===== src/rtl/hazard_pkg.sv =====
`default_nettype none
// ============================================================================
// Module   : hazard_pkg
// Purpose  : Shared types and constants for the front-end hazard controller.
// Revision : 1.0 - initial release
// ============================================================================
package hazard_pkg;

    typedef enum logic [0:0] {
        RUN    = 1'b0,
        LSTALL = 1'b1
    } state_t;

    localparam int c_GR0     = 0;
    localparam int c_LSC_MIN = 1;
    localparam int c_LSC_MAX = 3;

endpackage
`default_nettype wire


===== src/rtl/load_use_detect.sv =====
`default_nettype none
// ============================================================================
// Module   : load_use_detect
// Purpose  : Combinational compare of ID sources against the EX-stage load target.
// Revision : 1.0 - initial release
// ============================================================================
module load_use_detect
    import hazard_pkg::*;
#(
    parameter int REG_W = 5
) (
    input  logic [REG_W-1:0] ID_RA,
    input  logic [REG_W-1:0] ID_RB,
    input  logic             ID_UseRA,
    input  logic             ID_UseRB,
    input  logic             EX_Load,
    input  logic             EX_RFE,
    input  logic [REG_W-1:0] EX_RD,
    output logic             Hazard
);

    logic w_ex_writes;
    logic w_match_ra;
    logic w_match_rb;

    // GR0 is hardwired to zero, so a load targeting it never creates a dependency
    assign w_ex_writes = EX_Load & EX_RFE & (EX_RD != REG_W'(c_GR0));
    assign w_match_ra  = ID_UseRA & (ID_RA == EX_RD);
    assign w_match_rb  = ID_UseRB & (ID_RB == EX_RD);
    assign Hazard      = w_ex_writes & (w_match_ra | w_match_rb);

endmodule
`default_nettype wire


===== src/rtl/hazard_ctrl.sv =====
`default_nettype none
// ============================================================================
// Module   : hazard_ctrl
// Purpose  : PC / IF-ID load enables, flush and bubble select for load-use
//            stalls, memory freezes and nullified delay slots.
//            Optional stall statistics enabled by defining HAZ_STATS_EN.
// Revision : 1.0 - initial release
// ============================================================================
module hazard_ctrl
    import hazard_pkg::*;
#(
    parameter int REG_W             = 5,
    parameter int LOAD_STALL_CYCLES = 1,
    parameter int CNT_W             = 16
) (
    input  logic             clk,
    input  logic             Reset,
    input  logic [REG_W-1:0] ID_RA,
    input  logic [REG_W-1:0] ID_RB,
    input  logic             ID_UseRA,
    input  logic             ID_UseRB,
    input  logic             EX_Load,
    input  logic             EX_RFE,
    input  logic [REG_W-1:0] EX_RD,
    input  logic             ID_BranchTaken,
    input  logic             ID_Nullify,
    input  logic             Mem_Busy,
    output logic             PC_LE,
    output logic             IF_ID_LE,
    output logic             IF_ID_Reset,
    output logic             CU_NOP,
    output logic             Pipe_Freeze,
    output logic [CNT_W-1:0] Stall_Count
);

    generate
        if (LOAD_STALL_CYCLES < c_LSC_MIN || LOAD_STALL_CYCLES > c_LSC_MAX) begin : g_bad_lsc
            $error("hazard_ctrl: LOAD_STALL_CYCLES must be in 1..3");
        end
    endgenerate

    // The hazard cycle itself is the first bubble, so LSTALL covers the rest
    localparam logic [1:0] c_RELOAD = (LOAD_STALL_CYCLES > 1) ? 2'(LOAD_STALL_CYCLES - 2) : 2'd0;

    state_t     r_state;
    state_t     w_next_state;
    logic [1:0] r_cnt;
    logic [1:0] w_next_cnt;
    logic       w_hazard;

    load_use_detect #(
        .REG_W (REG_W)
    ) u_load_use_detect (
        .ID_RA    (ID_RA),
        .ID_RB    (ID_RB),
        .ID_UseRA (ID_UseRA),
        .ID_UseRB (ID_UseRB),
        .EX_Load  (EX_Load),
        .EX_RFE   (EX_RFE),
        .EX_RD    (EX_RD),
        .Hazard   (w_hazard)
    );

    always_ff @(posedge clk) begin
        if (Reset) begin
            r_state <= RUN;
            r_cnt   <= 2'd0;
        end else begin
            r_state <= w_next_state;
            r_cnt   <= w_next_cnt;
        end
    end

    always_comb begin
        w_next_state = r_state;
        w_next_cnt   = r_cnt;
        PC_LE        = 1'b1;
        IF_ID_LE     = 1'b1;
        IF_ID_Reset  = 1'b0;
        CU_NOP       = 1'b0;
        Pipe_Freeze  = 1'b0;

        if (Reset) begin
            PC_LE        = 1'b0;
            IF_ID_LE     = 1'b0;
            IF_ID_Reset  = 1'b1;
            CU_NOP       = 1'b1;
            w_next_state = RUN;
            w_next_cnt   = 2'd0;
        end else if (Mem_Busy) begin
            // Freeze everything; a stall in progress resumes exactly where it was
            PC_LE       = 1'b0;
            IF_ID_LE    = 1'b0;
            Pipe_Freeze = 1'b1;
        end else if (r_state == LSTALL) begin
            PC_LE    = 1'b0;
            IF_ID_LE = 1'b0;
            CU_NOP   = 1'b1;
            if (r_cnt == 2'd0) begin
                w_next_state = RUN;
            end else begin
                w_next_cnt = r_cnt - 2'd1;
            end
        end else if (w_hazard) begin
            PC_LE    = 1'b0;
            IF_ID_LE = 1'b0;
            CU_NOP   = 1'b1;
            if (LOAD_STALL_CYCLES > 1) begin
                w_next_state = LSTALL;
                w_next_cnt   = c_RELOAD;
            end
        end else if (ID_BranchTaken && ID_Nullify) begin
            IF_ID_Reset = 1'b1;
        end
    end

`ifdef HAZ_STATS_EN
    logic [CNT_W-1:0] r_stall_cnt;

    always_ff @(posedge clk) begin
        if (Reset) begin
            r_stall_cnt <= '0;
        end else if (!PC_LE && (r_stall_cnt != {CNT_W{1'b1}})) begin
            r_stall_cnt <= r_stall_cnt + 1'b1;
        end
    end

    assign Stall_Count = r_stall_cnt;
`else
    assign Stall_Count = '0;
`endif

endmodule
`default_nettype wire

===== config.mk =====
export PLATFORM = asap7
export DESIGN_NAME = hazard_ctrl
export DESIGN_NICKNAME = d
export VERILOG_FILES = /design/src/rtl/hazard_pkg.sv /design/src/rtl/load_use_detect.sv /design/src/rtl/hazard_ctrl.sv
export SDC_FILE = /design/constraint.sdc
export NUM_CORES = 1
export LEC_CHECK = 0
export BUFFER_PORTS_ARGS = -buffer_cell BUFx2_ASAP7_75t_R
export CAP_MARGIN = 20
export CORE_AREA = 1 1 5.1 5.3
export CORNER = BC
export CTS_CLUSTER_DIAMETER = 8
export CTS_CLUSTER_SIZE = 40
export DETAILED_ROUTE_END_ITERATION = 10
export DIE_AREA = 0 0 6.1 6.3
export PLACE_DENSITY = 0.79
export SETUP_SLACK_MARGIN = 10.0
export SLEW_MARGIN = 10
export SYNTH_ARGS = -nofsm -noshare
export SYNTH_HDL_FRONTEND = slang
export SYNTH_HIERARCHICAL = 1
export SYNTH_MINIMUM_KEEP_SIZE = 0
export SYNTH_SLANG_ARGS = --single-unit
export TNS_END_PERCENT = 10

===== constraint.sdc =====
# times in ps, capacitances in fF
create_clock -name clk -period 220 [get_ports clk]
set_input_delay 22 -clock clk [delete_from_list [all_inputs] [get_ports clk]]
set_output_delay 22 -clock clk [all_outputs]
set_load 1 [all_outputs]

Word level (Yosys, flattened, before mapping)
Cells that the tools add are included.
- add/sub/neg operators: 1
- equality and inequality tests: 2
- mux-type cells: 17
- bitwise operators: 8
- reductions and logical operators: 4
- operators with widths (kind ; number):
    2-to-1 mux 1 bit ; 17
    == test 5 bit ; 2
    bitwise AND 1 bit ; 5
    nonzero test 5 bit ; 1
    AND reduction 3 bit ; 1
    zero test 2 bit ; 1
    NOT 1 bit ; 2
    subtractor 2 x 1 -> 2 bit, second input constant ; 1
    logical AND 1 bit ; 1
    OR 1 bit ; 1
- bits in registers: 3
- input bits: 24
- output and inout bits: 21
- logic and storage cells: 34

Longest topological paths before layout
Gate-level depths: netlist (run 1).
- depth after elaboration: 8
- depth in mapped cells: 7
- depth with buffers taken out: 7

Hierarchy
The synthesis (run 1) kept the hierarchy.
- modules (own cells, without submodules) (module ; times used ; cells each ; area an instance (um2) ; seq. area each (um2)):
    hazard_ctrl ; 1 ; 41 ; 3.922 ; 0.875
    load_use_detect ; 1 ; 17 ; 2.406 ; 0.000

Least setup slack after synthesis (run 1)
Ideal clock, no wire load.
- path type: input-to-output
- from: input port ID_RB[3]
- to: output port IF_ID_Reset
- data arrival time: 132.2 ps
- path slack: 65.8 ps
- stages: 7
- path buffers: 0
- path through: XNOR2x1 -> AND4x1 -> AND3x1 -> OA21x2 -> INVx2 -> AND5x2 -> OR2x2
- word-level cells in the longest chain between the ends: 8
- ends and longest elaborated chain (what ; RTL line ; text):
    from (decl) ; hazard_ctrl.sv:19 ; input logic [REG_W-1:0] ID_RB,
    == test 5 bit ; load_use_detect.sv:29 ; assign w_match_rb = ID_UseRB & (ID_RB == EX_RD);
    bitwise AND 1 bit ; load_use_detect.sv:29 ;
    OR 1 bit ; load_use_detect.sv:30 ; assign Hazard = w_ex_writes & (w_match_ra | w_match_rb);
    bitwise AND 1 bit ; load_use_detect.sv:30 ;
    net w_hazard ; hazard_ctrl.sv:49 ; logic w_hazard;
    2-to-1 mux 1 bit ; hazard_ctrl.sv:104 ; end else if (w_hazard) begin
    2-to-1 mux 1 bit ; hazard_ctrl.sv:95 ; end else if (r_state == LSTALL) begin
    2-to-1 mux 1 bit ; hazard_ctrl.sv:90 ; end else if (Mem_Busy) begin
    2-to-1 mux 1 bit ; hazard_ctrl.sv:83 ; if (Reset) begin
    to (decl) ; hazard_ctrl.sv:30 ; output logic IF_ID_Reset,
The timed path passes the listed nets, and every way through them passes these cells.

Worst setup path after layout (run 1)
- from: input port EX_RD[4]
- to: output port IF_ID_Reset
- word-level cells in the longest chain between the ends: 8
- elaborated cells between the ends (all ways): 12
- classes of those cells: eq/ne (2); mux (4); bitwise (5); reduce/logical (1)
- ends and longest elaborated chain (what ; RTL line ; text):
    from (decl) ; hazard_ctrl.sv:24 ; input logic [REG_W-1:0] EX_RD,
    == test 5 bit, on equally long branches ; load_use_detect.sv:28, load_use_detect.sv:29 ;
    bitwise AND 1 bit, on equally long branches ; load_use_detect.sv:28, load_use_detect.sv:29 ;
    OR 1 bit ; load_use_detect.sv:30 ;
    bitwise AND 1 bit (*) ; load_use_detect.sv:30 ;
    net w_hazard ; hazard_ctrl.sv:49 ;
    2-to-1 mux 1 bit (*) ; hazard_ctrl.sv:104 ;
    2-to-1 mux 1 bit (*) ; hazard_ctrl.sv:95 ;
    2-to-1 mux 1 bit (*) ; hazard_ctrl.sv:90 ;
    2-to-1 mux 1 bit (*) ; hazard_ctrl.sv:83 ;
The timed path passes the listed nets; every way through them passes the cells marked *.

==> run summary, run 1 <==
Period utilization = 85.9%
Final Critical Period = 189 ps
Worst hold path class = in2reg
M3 WL = 52 um
Vias in the first global route = 582
Outcome = finished clean
Leakage = 5.26 nW
Placed cell areas = 8.66 sq um
Grt M2 use = 6.79%
Via density = 4.26
Largest net degree at the start of global routing = 8
Sequential area share after synthesis = 13.8%
Row cnt = 15
Yosys reg bits = 3
DR WL/cell = 1.11 um
M4 GRT Util = 5.50%
M3 usage = 7.89%
Worst vdd rail ir drop = 3970 uV
Core ar. = 16.4 sq um
Slew Limit Headroom = 88.2%
Final count of pins violating max slew = 0
Final GP Congestion = 0.521
Worst EP arrival = 167 ps
CTS Buf Count = 3
Share of layout cells above drive strength 1 = 48.9%
Initial core utilization = 38.6%
Reg2Reg Depth = 3
Filler instances = 111
Placed cell count = 114
Setup CP Type = in2out
Startpoint Class = input port
First-pass GRT wire length = 220 um
Synth Cell Area = 6.33 sq um
Via count = 503
Global route overflow = 0
Aggregate routed wire length = 131 um
Gr usage total = 4.60%
Drt first pass iters = 4
Post-route insts no fill = 118
Worst hold path depth = 3
Unrepaired setup endpoints after global routing = no
F_max = 5290 MHz
DR DRC count = 0
HPWL Detailed = 126 um
IO Count = 45
Clk root buf = BUFx2
Syn-to-layout area delta = 41.5%
PD cells = 9870 nW/um^2
Final hold violation count = 0
Cells after Synth = 58
Hold_buf cts = 0
ANT cells = 0
Reg clk slew, reported paths = 7 ps
MaxCap Viol Count = 0
Busiest grt layer = M3
M2 wire length = 37 um
Critical path capture point type = output pin
Fin util = 54.6%
R2R Setup Slk = 112 ps
H-tree depth = 1
Setup TNS = 0 ps
Num Clock Sinks = 3
Final setup violation count = 0
Fin area = 8.95 sq um
DIE AREA = 38.4 sq um
Setup Buffers After CTS = 0
Slew @ Worst Pin = 37.8 ps
Skew final = 0.679 ps
Antenna viol nets, final = 0
Mean post-synth cell area = 0.109 sq um
Required @ worst endpoint = 198 ps
Chip Height = 6.30 um
CTS resizes = 0
Wire length on M4 = 24 um
TritonCTS clock tree = done
Clock latency on the worst-skew pair = 25 ps
CP max FO = 3
Die span in x = 6.10 um
Layout net count = 113
Synth warnings = 33
PortBufs = 28
CTS Buffer Depth = 2
Post-synthesis cell type count = 19
Initial DRC count = 2
-- worst max-delay path, cell delays in order --
cell and delay (ps):
BUFx2 16, XNOR2x1 17, AND4x1 22, AND3x1 18
OA21x2 18, INVx2 6, AND5x2 19, OR2x2 15
BUFx2 13
-- final cells by class --
type / instances / area [sq um] / share of cell area, %
clock buffer: 4 / 0.292 / 3.26
inverter: 7 / 0.365 / 4.07
multi-input combinational: 30 / 3.81 / 42.5
sequential: 3 / 0.875 / 9.77
tap: 30 / 0.875 / 9.77
tie: 16 / 0.700 / 7.82
timing repair buffer: 28 / 2.04 / 22.8
-- cells in the mapped netlist, drive strengths merged --
library cell,n,area share [%]
DFFHQN,3,14
INV,7,5.8
AND4,3,4.8
TIELO,1,0.69
OR4,1,1.6
AND2,1,1.4
XNOR2,10,27
BUF,17,20
OR3,2,2.8
AO21,1,1.4
OA21,3,4.8
AND5,1,4.6
AND3,5,6.9
OR5,1,1.8
NAND2,1,1.4
OR2,1,1.4
-- final timing paths --
check                                           start               endpoint
worst max-delay path                         EX_RD[4]            IF_ID_Reset
worst min register to register  r_cnt[1]$_SDFFE_PP0P_  r_cnt[1]$_SDFFE_PP0P_
worst min-delay path                            Reset   r_state$_SDFFE_PP0N_
worst max register to register   r_state$_SDFFE_PP0N_  r_cnt[0]$_SDFFE_PP0P_
-- power by group --
part / total, mW / internal [mW] / switching, mW
Combinational: 0.0332 / 0.0191 / 0.0140
Sequential: 0.0208 / 0.0208 / 0
Clock: 0.0344 / 0.0237 / 0.0107
Total: 0.0884 / 0.0636 / 0.0248
-- through the flow --
stage	setup WS [ps]	hold WS, ps	power (mW)
2_1_floorplan	65.8	33.5	0.0445
3_3_place_gp	31.7	42.8	0.0541
3_5_place_dp	30.8	41.9	0.0543
4_1_cts	30.8	23.6	0.0892
5_1_grt	27.3	25.5	0.0922
6_report	30.9	24.0	0.0884
-- registers in the layout (all words and copies together) (netlist names) --
signal   flops
r_state      1
r_cnt        2
-- cells in the final DEF (no fill, tap or decap) --
cell type and n:
XNOR2x2 2, OR2x2 1, AO21x1 1, AND4x1 3, DFFHQNx1 3, AND5x2 1
OA21x2 3, NAND2x1 1, INVx2 2, INVx3 1, AND3x1 5, TIELOx1 16
XNOR2x1 8, OR5x1 1, AND2x2 1, INVx1 4, OR4x1 1, BUFx2 32
OR3x1 2
-- logic make-up (layout without fill, tap and decap cells) --
| kind of cell | Yosys count | after routing | share of synthesized area, % |
|---|---|---|---|
| DFF | 3 | 3 | 13.8 |
| buffers and inverters | 24 | 39 | 25.3 |
| other | 1 | 16 | 0.691 |
| AOI/OAI and AO/OA | 4 | 4 | 6.22 |
| and+or+nand+nor | 16 | 16 | 26.7 |
| xor gates and xnor gates | 10 | 10 | 27.2 |
-- per-layer routing --
layer,vias up,part of all wire [%]
M3,49,40
M5,0,12
M7,-,0
M6,0,0
M4,21,18
M1,208,-
M2,225,28
Power figures use the tool's default switching activity.
==> inputs of run 2 (changes only) <==
==> constraint.sdc (replaced) <==
# times in ps, capacitances in fF
create_clock -name clk -period 220 [get_ports clk]
set_input_delay 44 -clock clk [delete_from_list [all_inputs] [get_ports clk]]
set_output_delay 44 -clock clk [all_outputs]
set_load 1 [all_outputs]
==> run 2 against run 1 <==
Effect of this change:
- the run now ends with setup timing unresolved
- sequential power barely moved
- sequential share of layout area fell by 1.0 points
- setup slack got worse by 32 ps
- die area did not move
- register-to-register slack barely moved
- critical path type unchanged
==> run summary, run 2 (synthesis results as in run 1) <==
Outcome = finished, violations left
Failing checks = setup timing
Largest net degree at the start of global routing = 8
CP Capture Point = IF_ID_Reset
Clock latency on the worst-skew pair = 25 ps
M4 GRT Util = 5.28%
H-tree depth = 1
Comb pwr share = 42.8%
MaxCap Viol Count = 0
Critical Path Max Stage Delay = 22 ps
DR DRC count = 0
Commonest non-fill, non-tap cells in the layout = 16 x TIELOx1, 16 x BUFx2, 9 x BUFx3
Global route overflow = 0
Startpoint Class = input port
Die span in x = 6.10 um
CTS Buffer Depth = 2
Via count = 528
PortBufs = 28
Setup CP Type = in2out
TritonCTS clock tree = done
Drt first pass iters = 2
Number of flip-flops in the largest register = 2
Worst hold path class = reg2reg
WP buf/inv = 3
Final hold violation count = 0
Initial DRC count = 1
Hold_buf cts = 0
Grt M2 use = 5.34%
DR WL/cell = 1.25 um
Reg2Reg Depth = 3
Sw frac = 25.8%
Clock power share = 35.4%
Crit path max-delay family = simple AND/OR/NAND/NOR gates
Period utilization = 100%
Required @ worst endpoint = 176 ps
Via density = 4.47
Reg clk slew, reported paths = 7 ps
Antenna viol nets, final = 0
Share of layout cells above drive strength 1 = 48.9%
CP max FO = 2
CTS Buf Count = 3
First-pass GRT wire length = 228 um
F_max = 4530 MHz
Vias in the first global route = 581
Pwr Total = 0.0957 mW
Slew @ Worst Pin = 37.1 ps
Psw = 0.0247 mW
RR Startpoint = r_state$_SDFFE_PP0N_
Seq pwr share = 21.8%
Crit path cell chain = BUFx3, XNOR2x1, AND4x1, AND3x1, OA21x2, INVx2, AND5x2, OR2x2, BUFx3
Worst setup path start = ID_RA[4]
Top flop regs = r_cnt x2, r_state x1
Busiest grt layer = M3
Final Critical Period = 221 ps
Num Clock Sinks = 3
Layout net count = 113
Gr usage total = 4.79%
Hold path start = r_cnt[1]$_SDFFE_PP0P_
Crit path top cell by count = BUFx3
Leakage = 6.46 nW
Clk root buf = BUFx2
Placed cell count = 114
Chip Height = 6.30 um
Worst EP arrival = 177 ps
Core ar. = 16.4 sq um
Final GP Congestion = 0.539
Slew Limit Headroom = 88.4%
ANT cells = 0
M3 usage = 10.3%
Internal power = 0.0710 mW
HPWL Detailed = 134 um
Unrepaired setup endpoints after global routing = yes
Skew final = 0.722 ps
RR Endpoint = r_cnt[0]$_SDFFE_PP0P_
PD cells = 9600 nW/um^2
Post-route insts no fill = 118
Fin util = 60.8%
Largest register by flop count = r_cnt
DIE AREA = 38.4 sq um
Worst vdd rail ir drop = 4110 uV
CP max stage cell = AND4x1
Final setup violation count = 1
Final count of pins violating max slew = 0
R2R Setup Slk = 112 ps
Aggregate routed wire length = 147 um
Initial core utilization = 38.6%
IO Count = 45
Final WS setup = -0.911 ps
Row cnt = 15
Syn-to-layout area delta = 57.6%
Critical path capture point type = output pin
Levels on crit path = 9
-- run 2: cell type report --
cell class	count	area [sq um]
tie	16	0.700
fill	119	6.43
multi-input combinational	30	3.81
timing repair buffer	28	3.06
clock buffer	4	0.292
tap	30	0.875
inverter	7	0.365
sequential	3	0.875
-- run 2: worst reg2reg max path, stage delays in order (launching register included) --
cell	delay, ps
DFFHQNx1	47
INVx2	12
AND4x1	23
OA21x2	16
-- run 2: power groups by stage --
| stage | Clock [mW] | Combinational (mW) | Sequential, mW |
|---|---|---|---|
| floorplan | 0 | 0.0232 | 0.0212 |
| global placement | 0 | 0.0328 | 0.0212 |
| detailed placement | 0 | 0.0332 | 0.0212 |
| CTS | 0.0344 | 0.0388 | 0.0208 |
| global route | 0.0356 | 0.0425 | 0.0208 |
| finish | 0.0339 | 0.0410 | 0.0208 |
-- run 2: metrics by stage --
stage               setup WS (ps)  TNS, ps  instance area, sq um  hold slack, ps
finish                     -0.911   -0.911                  9.97            43.7
CTS                         -1.00    -1.00                  9.71            43.7
detailed placement          -14.2    -18.7                  8.66            42.9
global placement            -12.1    -15.0                  8.66            42.8
floorplan                    21.8        0                  6.98            40.8
global route                -4.13    -4.13                  9.97            45.4
-- run 2: worst min path at each step --
stage / to / cells after the start
after floorplan: r_cnt[1]$_SDFFE_PP0P_ / 2
after global placement: r_cnt[1]$_SDFFE_PP0P_ / 2
after detailed placement: r_cnt[1]$_SDFFE_PP0P_ / 2
after CTS: r_cnt[1]$_SDFFE_PP0P_ / 2
after global routing: r_cnt[1]$_SDFFE_PP0P_ / 2
final: r_cnt[1]$_SDFFE_PP0P_ / 2
-- run 2: what timing repair did --
item                                    CTS  global route
endpoints found under the setup margin    4             4
pin swaps                                15             8
setup buffers                             0             0
gates resized for setup                  27             4
-- run 2: metal layers --
layer | wire length [um] | vias up | share of wire, %
M1 | - | 206 | -
M2 | 35 | 243 | 24
M3 | 72 | 58 | 49
M4 | 27 | 21 | 18
M5 | 11 | 0 | 7.5
M6 | 0 | 0 | 0
M7 | 0 | - | 0
==> inputs of run 3 (changes only) <==
Settings changed: CORE_AREA 1 1 5.1 5.3 to 2 2 6.1 6.3, DIE_AREA 0 0 6.1 6.3 to 0 0 8.1 8.3.
==> run 3 against run 2 <==
Effect of this change:
- setup slack better by 0.35 ps
- combinational power shrank 5%
- clock power up 2%
- utilization shrank 0.89 points
- the run still ends with setup timing unresolved
- register-to-register slack about the same
- first-iteration DRC count grew to 5.0 times the previous value
- largest power group unchanged
==> run summary, run 3 (synthesis results as in run 1) <==
Outcome = finished, violations left
Failing checks = setup timing
Number of flip-flops in the largest register = 2
Initial core utilization = 39.1%
Layout net count = 113
Comb pwr share = 41.3%
M2 wire length = 49 um
Psw = 0.0255 mW
Via density = 4.32
CTS Buf Count = 3
Chip Height = 8.30 um
Sw frac = 26.9%
Worst hold path class = reg2reg
Commonest non-fill, non-tap cell in the layout = BUFx2
Clock latency on the worst-skew pair = 25 ps
PortBufs = 28
Reg clk slew, reported paths = 7 ps
Commonest non-fill, non-tap cells in the layout = 17 x BUFx2, 16 x TIELOx1, 9 x BUFx3
Num Clock Sinks = 3
MaxCap Viol Count = 0
Setup CP Type = in2out
Syn-to-layout area delta = 53.2%
Worst EP arrival = 177 ps
Setup Buffers After CTS = 0
Row cnt = 15
Seq pwr share = 22.0%
DR DRC count = 0
Vias in the first global route = 564
Final setup violation count = 1
ANT cells = 0
IO Count = 45
Crit path cell chain = BUFx2, XNOR2x1, AND4x1, AND3x1, OA21x2, INVx2, AND5x2, OR2x2, BUFx3
Aggregate routed wire length = 190 um
DR WL/cell = 1.61 um
DIE AREA = 67.2 sq um
CTS Buffer Depth = 2
Final Critical Period = 221 ps
Slew @ Worst Pin = 36.9 ps
TritonCTS clock tree = done
Final count of pins violating max slew = 0
H-tree depth = 1
Final WS setup = -0.557 ps
Slew Limit Headroom = 88.5%
Skew final = 0.798 ps
First-pass GRT wire length = 296 um
HPWL Detailed = 181 um
Final GP Congestion = 0.565
Clk root buf = BUFx2
Hold_buf cts = 0
M3 WL = 78 um
Critical Path Max Stage Delay = 21 ps
Wire length on M4 = 45 um
Critical path capture point type = output pin
Via count = 510
Unrepaired setup endpoints after global routing = yes
Initial DRC count = 5
CP max FO = 2
Startpoint Class = input port
Die span in x = 8.10 um
F_max = 4530 MHz
PD cells = 9760 nW/um^2
Leakage = 6.16 nW
Share of layout cells above drive strength 1 = 48.9%
Largest net degree at the start of global routing = 8
Clock power share = 36.7%
Worst vdd rail ir drop = 3760 uV
Hold Slack = 43.5 ps
Required @ worst endpoint = 176 ps
Period utilization = 100%
Core ar. = 16.2 sq um
Final hold violation count = 0
Drt first pass iters = 2
Antenna viol nets, final = 0
Placement Setup Slack = -13.4 ps
Global route overflow = 0
Internal power = 0.0692 mW
Largest register by flop count = r_cnt
CP max stage cell = AND4x1
Top flop regs = r_cnt x2, r_state x1
Gr usage total = 3.58%
-- run 3: changes by cell type in the layout (fill, tap and decap cells not counted) --
cell and change:
BUFx12f -2, BUFx4f -1, BUFx6f +2, BUFx2 +1
-- run 3: worst paths after layout --
kind,startpoint,cells past startpoint,slack (ps),end
setup reg to reg,r_state$_SDFFE_PP0N_,3,111,r_cnt[0]$_SDFFE_PP0P_
hold / removal,r_cnt[1]$_SDFFE_PP0P_,2,44,r_cnt[1]$_SDFFE_PP0P_
setup / recovery,ID_RB[0],9,-0.6,IF_ID_Reset
hold reg to reg,r_cnt[1]$_SDFFE_PP0P_,2,44,r_cnt[1]$_SDFFE_PP0P_
-- run 3: through the flow --
stage	instance area, sq um	total power [mW]	cells	setup TNS, ps	util (%)
floorplan	6.98	0.0445	73	0	-
CTS	9.65	0.0943	118	-0.836	59.6
global route	9.70	0.0984	118	-4.44	59.9
finish	9.70	0.0947	118	-0.557	59.9
global placement	8.66	0.0542	114	-16.3	53.5
detailed placement	8.66	0.0545	114	-17.5	53.5
-- run 3: timing repair --
| action | 4_1_cts | 5_1_grt |
|---|---|---|
| pin swaps | 13 | 2 |
| resized for setup | 24 | 3 |
| endpoints found under the setup margin | 4 | 4 |
-- run 3: critical path, delay by kind of cell --
family | cells | cell delay (ps)
buffers and inverters | 3 | 30
AOI/OAI and AO/OA | 1 | 18
and+or+nand+nor | 4 | 69
xor gates and xnor gates | 1 | 15
-- run 3: per-layer routing --
| metal | global-route usage (%) | vias to the layer above | part of all wire [%] |
|---|---|---|---|
| M7 | 0 | - | 0 |
| M1 | - | 205 | - |
| M4 | 4.56 | 26 | 24 |
| M5 | 1.80 | 0 | 8.9 |
| M3 | 6.78 | 58 | 41 |
| M2 | 4.76 | 221 | 26 |
| M6 | 0 | 0 | 0 |
-- run 3: area by class of cell --
class | instances | area [sq um]
fillers | 108 | 6.49
clock buffers | 4 | 0.292
inverters | 7 | 0.365
flip-flops and latches | 3 | 0.875
multi-input cells | 30 | 3.81
tie cells | 16 | 0.700
well taps | 30 | 0.875
repair buffers | 28 | 2.78
-- run 3: power by group through the flow --
stage / sequential [mW] / clock (mW) / combinational (mW)
after floorplan: 0.0212 / 0 / 0.0232
after global placement: 0.0212 / 0 / 0.0329
after detailed placement: 0.0212 / 0 / 0.0333
after CTS: 0.0208 / 0.0351 / 0.0384
after global routing: 0.0208 / 0.0368 / 0.0409
final: 0.0208 / 0.0347 / 0.0391
